$ cat config.mk
export PLATFORM = ihp-sg13g2
export DESIGN_NAME = instr_fetch_unit
export DESIGN_NICKNAME = d
export VERILOG_FILES = /design/src/rtl/instr_fetch_unit.sv
export SDC_FILE = /design/constraint.sdc
export NUM_CORES = 1
export LEC_CHECK = 0
export BUFFER_PORTS_ARGS = -buffer_cell sg13g2_buf_2
export CAP_MARGIN = 10
export CORE_UTILIZATION = 51
export DETAILED_ROUTE_END_ITERATION = 6
export GPL_ROUTABILITY_DRIVEN = 1
export PLACE_DENSITY = 0.8
export SLEW_MARGIN = 20
export SYNTH_ARGS = -nofsm -noshare
export SYNTH_HDL_FRONTEND = slang
export SYNTH_SLANG_ARGS = --single-unit
export TNS_END_PERCENT = 50
$ cat constraint.sdc
create_clock -name clk -period 1.16 [get_ports clk]
set_clock_uncertainty 0.1 [all_clocks]
set_input_delay 0.116 -clock clk [delete_from_list [all_inputs] [get_ports clk]]
set_output_delay 0.116 -clock clk [all_outputs]
set_load 0.05 [all_outputs]
$ cat src/rtl/instr_fetch_unit.sv
// ---------------------------------------------------------------------------
// instr_fetch_unit
//
// Front-end stage of the 8-bit accumulator CPU. Reads each two-byte
// instruction (opcode byte, then operand byte) from the shared synchronous
// RAM. It then presents the instruction to decode/execute through a
// valid/ready handshake. The unit owns the PC and accepts redirects from
// execute.
//
// Ports:
//   clk          rising-edge clock
//   rst_n        synchronous active-low reset
//   run          fetch enable; low blocks the start of a new instruction
//   mem_req      read request to the RAM arbiter
//   mem_gnt      arbiter grant; RAM captures mem_addr on req && gnt edges
//   mem_addr     read address, driven from the PC
//   mem_oe       read output enable, identical to mem_req
//   mem_rdata    RAM read data, valid the cycle after a granting edge
//   ir_valid     instruction available
//   ir_ready     execute accepts the instruction
//   ir_a         opcode byte
//   ir_b         operand/address byte
//   ir_pc        address of the opcode byte of the presented instruction
//   redirect     load redirect_pc and drop any in-flight/held instruction
//   redirect_pc  redirect target
//   pc_out       current fetch PC (next byte to be fetched)
// ---------------------------------------------------------------------------
module instr_fetch_unit #(
    parameter int                    ADDR_WIDTH = 8,
    parameter int                    DATA_WIDTH = 8,
    parameter logic [ADDR_WIDTH-1:0] RESET_PC   = '0
) (
    input  logic                  clk,
    input  logic                  rst_n,
    input  logic                  run,
    output logic                  mem_req,
    input  logic                  mem_gnt,
    output logic [ADDR_WIDTH-1:0] mem_addr,
    output logic                  mem_oe,
    input  logic [DATA_WIDTH-1:0] mem_rdata,
    output logic                  ir_valid,
    input  logic                  ir_ready,
    output logic [DATA_WIDTH-1:0] ir_a,
    output logic [DATA_WIDTH-1:0] ir_b,
    output logic [ADDR_WIDTH-1:0] ir_pc,
    input  logic                  redirect,
    input  logic [ADDR_WIDTH-1:0] redirect_pc,
    output logic [ADDR_WIDTH-1:0] pc_out
);

    typedef enum logic [2:0] {
        FETCH_A = 3'd0,
        CAP_A   = 3'd1,
        FETCH_B = 3'd2,
        CAP_B   = 3'd3,
        HOLD    = 3'd4
    } state_t;

    state_t                state;
    state_t                next_state;
    logic [ADDR_WIDTH-1:0] pc;

    // State register. Reset always returns to FETCH_A, even from a mid-fetch
    // state with a grant outstanding.
    always_ff @(posedge clk) begin
        if (!rst_n) begin
            state <= FETCH_A;
        end else begin
            state <= next_state;
        end
    end

    // Next-state logic and memory request decode. The opcode fetch only
    // starts while run is high. Once the opcode is in, the operand fetch
    // ignores run, so an instruction is never left half-fetched. A redirect
    // abandons whatever is in progress and restarts at FETCH_A. mem_req is
    // also held low while rst_n is low, so no read goes out during reset.
    always_comb begin
        next_state = state;
        mem_req    = 1'b0;
        case (state)
            FETCH_A: begin
                mem_req = run;
                if (run && mem_gnt) next_state = CAP_A;
            end
            CAP_A:   next_state = FETCH_B;
            FETCH_B: begin
                mem_req = 1'b1;
                if (mem_gnt) next_state = CAP_B;
            end
            CAP_B:   next_state = HOLD;
            HOLD: begin
                if (ir_ready) next_state = FETCH_A;
            end
            default: next_state = FETCH_A;
        endcase
        if (redirect) next_state = FETCH_A;
        mem_req = mem_req && rst_n;
    end

    assign mem_oe   = mem_req;
    assign mem_addr = pc;
    assign pc_out   = pc;

    // Datapath registers. The PC advances as each byte is captured, and wraps
    // modulo 2^ADDR_WIDTH. A redirect in HOLD with ir_ready high still counts
    // as a consumed instruction, because clearing ir_valid is what the
    // handshake would have done anyway. Read data that arrives after a
    // redirect is never captured, because the FSM has already left CAP_A and
    // CAP_B.
    always_ff @(posedge clk) begin
        if (!rst_n) begin
            pc       <= RESET_PC;
            ir_valid <= 1'b0;
            ir_a     <= '0;
            ir_b     <= '0;
            ir_pc    <= '0;
        end else if (redirect) begin
            pc       <= redirect_pc;
            ir_valid <= 1'b0;
        end else begin
            case (state)
                FETCH_A: begin
                    if (run && mem_gnt) ir_pc <= pc;
                end
                CAP_A: begin
                    ir_a <= mem_rdata;
                    pc   <= pc + ADDR_WIDTH'(1);
                end
                CAP_B: begin
                    ir_b     <= mem_rdata;
                    pc       <= pc + ADDR_WIDTH'(1);
                    ir_valid <= 1'b1;
                end
                HOLD: begin
                    if (ir_valid && ir_ready) ir_valid <= 1'b0;
                end
                default: ;
            endcase
        end
    end

endmodule

==> out/qor.yml, run 1 <==
timing:
  worst_pin_slew_ns: 0.1742
  slew-limit-headroom_pct: 93.05
  rsz0062_at_grt: "yes"
  timing.final.crit_share_pct: 94.86
  final_max_slew_viol_count: 0
  fin_tns_setup_ns: 0
  fmax_mhz: 908.8
  finalHoldViolCount: 0
  drv_fanout: 0
  setup_viol_count_final: 0
  fin_crit_ns: 1.100
routing:
  via_per_inst: 4.848
  wl_metal4_um: 21
  drt_iter0_drc: 79
  wl_um: 6339
  ant_nets: 0
  first_pass_iters: 4
  top_layer: "Metal4"
  drt-metal2-wl_um: 3739
  routed-via-count: 1367
  wl_metal3_um: 2579
  drc: 0
  wl_per_cell_um: 22.48
finish:
  area_growth_pct: 35.64
  drive_gt1_share_pct: 30.85
  final_net_count: 302
  multiInputGateArea_um2: 1234
  stdcell_area_um2: 4295
  antenna_cells: 0
  fillers: 278
  layout_commonest_cell: "buf_2"
  fin_cells: 282
  mostFrequentLayoutCells: "buf_2, tiehi, dfrbpq_1, and2_1, mux2_1"
  seq_area_um2: 1769
worst_setup_path:
  r2r.worst_path.cells: 5
  setup.worst_path.start_class: "flip-flop"
  critPathMaxStageDelay_ns: 0.22
  path_cells: "nor2_2 > nor2b_2 > and2_1 > buf_4"
  critPathCaptureType: "output pin"
  crit_type: "flip-flop to output pin"
  cp.required_ns: 0.94
  critPathArrivalTime_ns: 0.88
  rr_startpoint: "state[2]$_SDFFE_PP0P_"
  critPathSlowestCell: "dfrbpq_2"
  r2r_end: "ir_b[4]$_SDFFE_PN0P_"
  r2r_slack_ns: 0.08
  critPathMaxFanout: 7
place:
  io_buffers: 64
  post-dp-hpwl_um: 4895
  placed_cell_area_um2: 3981
  placed_cells: 260
  place_congestion: 0.5533
synth:
  postSynthAreaPerCell_um2: 19.67
  synth-seq-area-share_pct: 55.70
  synth_cell_type_count: 25
  ys_ff_latch: 36
  postSynthCellCount: 161
  syn_area_um2: 3166
  yosys_warnings: 1
clock_network:
  path_clk_slew_ns: 0.04
  cts_sinks: 36
  cts_tree: "done"
  clock_latency_ns: 0.22
  cts_max_path_buffers: 2
  cts_root_buf: "buf_4"
  cts.htree.levels: 3
  numCtsBuffers: 9
floorplan:
  taps: 0
  core_um2: 5915
  start_util_pct: 53.53
  ios: 65
  rows: 20
  die-area_um2: 12950
  die-width_um: 113.8
  die-height_um: 113.8
global_routing:
  grt_usage_pct: 7.173
  antenna_found_initial: 0
  grt_max_degree: 9
  grt_pass1_wl_um: 9878
  gr-total-overflow: 0
  grt_pass1_vias: 1528
worst_hold_path:
  min_path_type: "input port to flip-flop"
  holdPathStages: 3
  hold_end: "mem_addr[6]$_SDFFE_PN0P_"
  min_from: "redirect_pc[6]"
pwr:
  irDropWorstVdd_v: 0.005166
  leakage_nw: 127.1
  power.density_nw_per_um2: 598.0
status:
  status: "finished, final reports clean"
flow_run:
  drv_cap: 0
[timing repair]
action	in CTS	in global routing
gates resized for setup	5	3
endpoints found under the setup margin	3	19
endpoints found under the hold margin	7	0
cloned	0	0
pin swaps	1	0
hold buffers	7	0
setup buffers	2	0
[cell type report]
class	instances	area share, %
Timing Repair Buffer	89	19.94
Sequential cell	36	41.19
Clock buffer	9	3.042
Inverter	4	0.5070
Clock inverter	4	0.5070
Tie cell	36	6.084
Multi-Input combinational cell	104	28.73
[state kept, by name (all words and copies together) (netlist names)]
name      count
ir_pc         8
mem_addr      8
ir_b          8
ir_a          8
ir_valid      1
state         3
[routing by layer]
metal,vias to the layer above,track usage [%]
Metal5,-,0
Metal4,0,0
Metal3,6,10.53
Metal2,596,19.20
Metal1,765,-
[report_power, final]
group | switching (W) | total, W | internal, W
Combinational | 0.000164 | 0.000261 | 0.0000971
Clock | 0.000287 | 0.000581 | 0.000294
Sequential | 0.0000162 | 0.00173 | 0.00171
[worst max-delay path: cells and delay by family, from the launching register on]
kind | cells | cell delay, ns
buffers and inverters | 1 | 0.13
flip-flops | 1 | 0.22
AND/OR/NAND/NOR | 3 | 0.31
[kinds of logic (layout without fill, tap and decap cells)]
group / count (synthesis) / count (layout) / share of synthesized area, %
other cells: 1 / 36 / 0.2292
flops: 36 / 36 / 55.70
mux: 24 / 24 / 13.75
buf+inv: 20 / 106 / 5.330
simple gates: 54 / 54 / 15.99
compound gates: 17 / 17 / 4.871
xor+xnor: 9 / 9 / 4.126
[worst max-delay path by stage]
stage                              from                  endpoint  slack [ns]  cells past startpoint
4_1_cts           state[1]$_SDFFE_PP0P_                   mem_req        0.02                      5
3_5_place_dp      state[0]$_SDFFE_PP0P_  mem_addr[7]$_SDFFE_PN0P_        0.01                      4
3_3_place_gp      state[0]$_SDFFE_PP0P_      ir_a[4]$_SDFFE_PN0P_        0.07                      4
6_report          state[2]$_SDFFE_PP0P_                   mem_req        0.06                      4
5_1_grt           state[2]$_SDFFE_PP0P_                   mem_req      -0.002                      4
2_1_floorplan  mem_addr[0]$_SDFFE_PN0P_  mem_addr[7]$_SDFFE_PN0P_       0.008                      5
[per-stage QoR]
stage / hold slack, ns / utilization [%] / setup WS [ns] / power [W]
after detailed placement: 0.1945 / 67.30 / 0.01243 / 0.001986
after CTS: 0.003050 / 72.48 / 0.01874 / 0.002578
final: 0.01008 / 72.61 / 0.05960 / 0.002568
after global placement: 0.1903 / 67.30 / 0.07115 / 0.001983
after global routing: 0.006943 / 72.61 / -0.001970 / 0.002653
after floorplan: 0.1148 / - / 0.007893 / 0.001907
[synth_stat cells]
cell type	number	area [um2]
a21oi_1	9	81.65
and2_1	26	235.9
and4_1	1	14.52
buf_1	11	79.83
buf_2	1	9.072
buf_4	3	43.55
dfrbpq_1	36	1764
dlygate4sd1_1	1	14.52
inv_1	4	21.77
mux2_1	24	435.5
nand2_1	5	36.29
nand2_2	1	10.89
nand3_1	2	18.14
nand3b_1	3	38.10
nand4_1	2	21.77
nor2_1	4	29.03
nor2_2	2	21.77
nor2b_1	1	9.072
nor2b_2	1	12.70
nor3_1	4	36.29
nor4_1	2	21.77
o21ai_1	8	72.58
tiehi	1	7.258
xnor2_1	8	116.1
xor2_1	1	14.52
Note: power is estimated with default switching activity, not from simulation.
==> inputs of run 2 (changes only) <==
Settings changed: RECOVER_POWER set to 100.
==> run 2 against run 1 <==
Effect of this change: design area shrank 1.1%; clock-buffer cell count is the same; via count grew 0.66%.
==> out/qor.yml, run 2 (synthesis results as in run 1) <==
pwr:
  leakage_nw: 126.4  # -0.49%
  irDropWorstVdd_v: 0.005828  # +13%
  power.density_nw_per_um2: 603.2  # +0.86%
  fin_total_pwr_w: 0.002563  # -0.20%
worst_hold_path:
  min_path_type: "input port to flip-flop"
worst_setup_path:
  critPathMaxFanout: 7  # unchanged
  crit_type: "flip-flop to output pin"
  critPathArrivalTime_ns: 0.88  # about the same
  cp.required_ns: 0.94  # about the same
  critPathCaptureType: "output pin"
  setup.worst_path.start_class: "flip-flop"
floorplan:
  ios: 65  # unchanged
  core_um2: 5915  # unchanged
  die-width_um: 113.8  # unchanged
  die-height_um: 113.8  # unchanged
  start_util_pct: 53.53  # unchanged
  taps: 0  # unchanged
  rows: 20  # unchanged
  die-area_um2: 12950  # unchanged
timing:
  setup_slack_ns: 0.06156  # +0.001954 ns
  fin_crit_ns: 1.098  # -0.001954 ns
  finalHoldViolCount: 0  # unchanged
  final_max_slew_viol_count: 0  # unchanged
  drv_fanout: 0  # unchanged
  rsz0062_at_grt: "yes"
  setup_viol_count_final: 0  # unchanged
  holdWs_ns: 0.01293  # +0.002852 ns
  timing.final.crit_share_pct: 94.69  # -0.17 points
  fmax_mhz: 910.4  # +0.18%
  worst_pin_slew_ns: 0.2486  # +0.07442 ns
  slew-limit-headroom_pct: 90.09  # -3.0 points
finish:
  antenna_cells: 0  # unchanged
  stdcell_area_um2: 4249  # -1.1%
  final_net_count: 302  # unchanged
  mostFrequentLayoutCells: "buf_2, buf_1, tiehi, dfrbpq_1, and2_1"
  fillers: 291  # +4.7%
  layout_commonest_cell: "buf_2"
  drive_gt1_share_pct: 21.99  # -8.9 points
  area_growth_pct: 34.21
routing:
  wl_um: 6290  # -0.77%
  wl_per_cell_um: 22.30  # -0.77%
  drt_iter0_drc: 72  # -8.9%
  drc: 0  # unchanged
  routed-via-count: 1376  # +0.66%
  via_per_inst: 4.879  # +0.66%
  first_pass_iters: 4  # unchanged
  ant_nets: 0  # unchanged
clock_network:
  cts_max_path_buffers: 2  # unchanged
  cts_tree: "done"
  path_clk_slew_ns: 0.04  # about the same
  cts.htree.levels: 3  # unchanged
  cts_sinks: 36  # unchanged
  numCtsBuffers: 9  # unchanged
  clock_latency_ns: 0.22  # about the same
  cts_root_buf: "buf_4"
global_routing:
  gr-total-overflow: 0  # unchanged
  grt_max_degree: 9  # unchanged
  antenna_found_initial: 0  # unchanged
  grt_pass1_vias: 1528  # unchanged
  grt_usage_pct: 7.173  # unchanged
  grt_pass1_wl_um: 9878  # unchanged
place:
  dp_slack_ns: 0.01243  # unchanged
  place_congestion: 0.5533  # unchanged
  placed_cell_area_um2: 3981  # unchanged
  io_buffers: 64  # unchanged
  post-dp-hpwl_um: 4895  # unchanged
status:
  status: "finished, final reports clean"
flow_run:
  drv_cap: 0  # unchanged
## run 2: cell count changes in the layout (fill, tap and decap cells not counted)
cell   before  now
buf_1      13   38
buf_2      65   40
## run 2: metal layers
layer   vias to the layer above  routed length (um)  GRT usage (%)
Metal1                      765                   -              -
Metal2                      588                3626          19.20
Metal3                       23                2535          10.53
Metal4                        0                 128              0
Metal5                        -                   0              0
## run 2: worst max-delay path, cell delays in order (launching register included)
cell and delay [ns]:
dfrbpq_2 0.22, nor2_2 0.08, nor2b_2 0.12, and2_1 0.11, buf_4 0.13
## run 2: stage by stage
step                utilization [%]   TNS [ns]  cells
finish                        71.84          0    282
global route                  71.84  -0.001970    282
CTS                           72.48          0    282
detailed placement            67.30          0    260
global placement              67.30          0    260
floorplan                         -          0    196
## run 2: final cells by class
| class | instances | area [um2] | area share, % |
|---|---|---|---|
| Clock buffer | 9 | 130.6 | 3.074 |
| Clock inverter | 4 | 21.77 | 0.5124 |
| Inverter | 4 | 21.77 | 0.5124 |
| Multi-Input combinational cell | 104 | 1234 | 29.04 |
| Sequential cell | 36 | 1769 | 41.63 |
| Tie cell | 36 | 261.3 | 6.149 |
| Timing Repair Buffer | 89 | 811.0 | 19.09 |
## run 2: repair_timing
| action | in CTS | in global routing |
|---|---|---|
| endpoints found under the setup margin | 3 | 19 |
| pin swaps | 1 | 0 |
| setup buffers | 2 | 0 |
| hold endpoints to repair | 7 | 0 |
| gates resized for setup | 5 | 3 |
| hold buffers | 7 | 0 |
## run 2: worst paths after layout
kind                          from                        to  slack, ns  cells after the start
max reg2reg  state[2]$_SDFFE_PP0P_      ir_b[7]$_SDFFE_PN0P_       0.07                      5
min reg2reg  state[2]$_SDFFE_PP0P_     state[1]$_SDFFE_PP0P_       0.21                      1
max          state[2]$_SDFFE_PP0P_                   mem_req       0.06                      4
min                 redirect_pc[6]  mem_addr[6]$_SDFFE_PN0P_       0.01                      3
## run 2: power breakdown
group / switching [W] / total [W] / internal [W]
registers: 0.0000161 / 0.00173 / 0.00171
logic: 0.000164 / 0.000259 / 0.0000952
clock network: 0.000284 / 0.000578 / 0.000294
==> inputs of run 3 (changes only) <==
Settings changed: CORE_UTILIZATION 51 to 52, CTS_BUF_LIST set to sg13g2_buf_4, PLACE_DENSITY 0.8 to 0.82.
==> run 3 against run 2 <==
Effect of this change: global-route usage shrank 0.25 points; power shrank 0.48%; via count shrank 5.0%; die area shrank 1.3%; final cell count shrank 2.1%; flip-flop and latch count is the same; first-iteration DRC count grew 6.9%; clock-buffer cell count is the same; largest cell class unchanged.
==> out/qor.yml, run 3 (synthesis results as in run 1) <==
status:
  status: "finished, final reports clean"
global_routing:
  grt_pass1_wl_um: 9345  # -5.4%
  grt_max_degree: 9  # unchanged
  antenna_found_initial: 0  # unchanged
  grt_pass1_vias: 1430  # -6.4%
  gr-total-overflow: 0  # unchanged
  grt_usage_pct: 6.922  # -0.25 points
finish:
  seq_area_um2: 1767  # -0.10%
  final_net_count: 296  # -2.0%
  drive_gt1_share_pct: 16.30  # -5.7 points
  fin_cells: 276  # -2.1%
  antenna_cells: 0  # unchanged
  fillers: 310  # +6.5%
  area_growth_pct: 32.32
  multiInputGateArea_um2: 1236  # +0.15%
  mostFrequentLayoutCells: "buf_1, tiehi, dfrbpq_1, and2_1, mux2_1"
  final_util_pct: 71.27  # -0.58 points
  layout_commonest_cell: "buf_1"
routing:
  first_pass_iters: 4  # unchanged
  ant_nets: 0  # unchanged
  wl_metal4_um: 87  # -32%
  drt_iter0_drc: 77  # +6.9%
  wl_um: 5957  # -5.3%
  wl_metal3_um: 2401  # -5.3%
  wl_per_cell_um: 21.58  # -3.2%
  routed-via-count: 1307  # -5.0%
  drt-metal2-wl_um: 3469  # -4.3%
  drc: 0  # unchanged
  via_per_inst: 4.736  # -2.9%
clock_network:
  cts_sinks: 36  # unchanged
  cts_tree: "done"
  cts_root_buf: "buf_4"
  clock_latency_ns: 0.22  # about the same
  cts.htree.levels: 3  # unchanged
  cts_setup_buffers: 0  # -2
  path_clk_slew_ns: 0.04  # about the same
  cts_max_path_buffers: 2  # unchanged
  numCtsBuffers: 9  # unchanged
worst_setup_path:
  cp.required_ns: 0.94  # about the same
  setup.worst_path.start_class: "flip-flop"
  critPathArrivalTime_ns: 0.88  # about the same
  critPathCaptureType: "output pin"
  r2r_slack_ns: 0.08  # about the same
  r2r_end: "mem_addr[5]$_SDFFE_PN0P_"
  critPathMaxFanout: 7  # unchanged
  rr_startpoint: "state[2]$_SDFFE_PP0P_"
  crit_type: "flip-flop to output pin"
  crit_start: "state[2]$_SDFFE_PP0P_"
  r2r.worst_path.cells: 5  # unchanged
timing:
  worst_pin_slew_ns: 0.2337  # -0.01489 ns
  slew-limit-headroom_pct: 90.68  # +0.59 points
  holdWs_ns: 0.01683  # +0.003901 ns
  timing.final.crit_share_pct: 94.09  # -0.60 points
  final_max_slew_viol_count: 0  # unchanged
  finalHoldViolCount: 0  # unchanged
  fin_crit_ns: 1.091  # -0.006976 ns
  setup_viol_count_final: 0  # unchanged
  fmax_mhz: 916.2  # +0.64%
  drv_fanout: 0  # unchanged
floorplan:
  die-area_um2: 12780  # -1.3%
  ios: 65  # unchanged
  start_util_pct: 53.86  # +0.33 points
  core_um2: 5879  # -0.61%
  die-height_um: 113.0  # -0.67%
  die-width_um: 113.0  # -0.67%
  rows: 20  # unchanged
  taps: 0  # unchanged
place:
  post-dp-hpwl_um: 4900  # +0.11%
  place_congestion: 0.4877  # -12%
  placed_cells: 259  # -0.38%
  io_buffers: 64  # unchanged
worst_hold_path:
  min_path_type: "input port to flip-flop"
  hold_end: "mem_addr[2]$_SDFFE_PN0P_"
  holdPathStages: 3  # unchanged
  min_from: "redirect_pc[2]"
pwr:
  leakage_nw: 124.8  # -1.3%
  power.density_nw_per_um2: 608.9  # +0.94%
  irDropWorstVdd_v: 0.004390  # -25%
flow_run:
  drv_cap: 0  # unchanged
[run 3: cell count changes in the layout (fill, tap and decap cells not counted), sizes merged]
cell         previous run  this run
buf                    91        87
dlygate4sd3             7         5
[run 3: metrics by stage]
step	setup WS (ns)	setup TNS (ns)	total power [W]	cell area [um2]
floorplan	0.007893	0	0.001907	3420
global route	-0.004620	-0.006355	0.002640	4189
detailed placement	0.05810	0	0.001988	3990
finish	0.06853	0	0.002551	4189
CTS	-0.001711	-0.001711	0.002569	4231
global placement	0.08698	0	0.001984	3990
[run 3: what timing repair did]
action | 4_1_cts | 5_1_grt
hold buffers | 5 | 0
setup endpoints to repair | 2 | 10
hold endpoints to repair | 5 | 0
resized for setup | 4 | 6
[run 3: report_power, final]
| group | switching [W] | internal (W) | total, W |
|---|---|---|---|
| registers | 0.0000140 | 0.00171 | 0.00172 |
| logic | 0.000165 | 0.0000886 | 0.000253 |
| clock network | 0.000280 | 0.000294 | 0.000574 |
[run 3: layout make-up]
| type | count | area share [%] |
|---|---|---|
| Clock inverter | 4 | 0.5197 |
| Timing Repair Buffer | 83 | 17.93 |
| Multi-Input combinational cell | 104 | 29.49 |
| Inverter | 4 | 0.5197 |
| Tie cell | 36 | 6.236 |
| Clock buffer | 9 | 3.118 |
| Sequential cell | 36 | 42.18 |
[run 3: critical path, cell delays in order (launching register included)]
cell,delay [ns]
dfrbpq_2,0.22
nor2_2,0.08
nor2b_2,0.12
and2_2,0.14
buf_8,0.10
[run 3: how the worst max path moves through the flow]
stage	end	slack, ns	depth (start not counted)
6_report	mem_req	0.07	4
5_1_grt	mem_req	-0.005	4
4_1_cts	mem_req	-0.002	4
3_5_place_dp	mem_addr[5]$_SDFFE_PN0P_	0.06	5
3_3_place_gp	mem_addr[5]$_SDFFE_PN0P_	0.09	5
2_1_floorplan	mem_addr[7]$_SDFFE_PN0P_	0.008	5
[run 3: per-layer routing]
layer   track usage [%]  share of wire, %  vias to the layer above
Metal1                -                 -                      758
Metal2            18.32                58                      533
Metal3            10.33                40                       16
Metal4                0               1.5                        0
Metal5                0                 0                        -
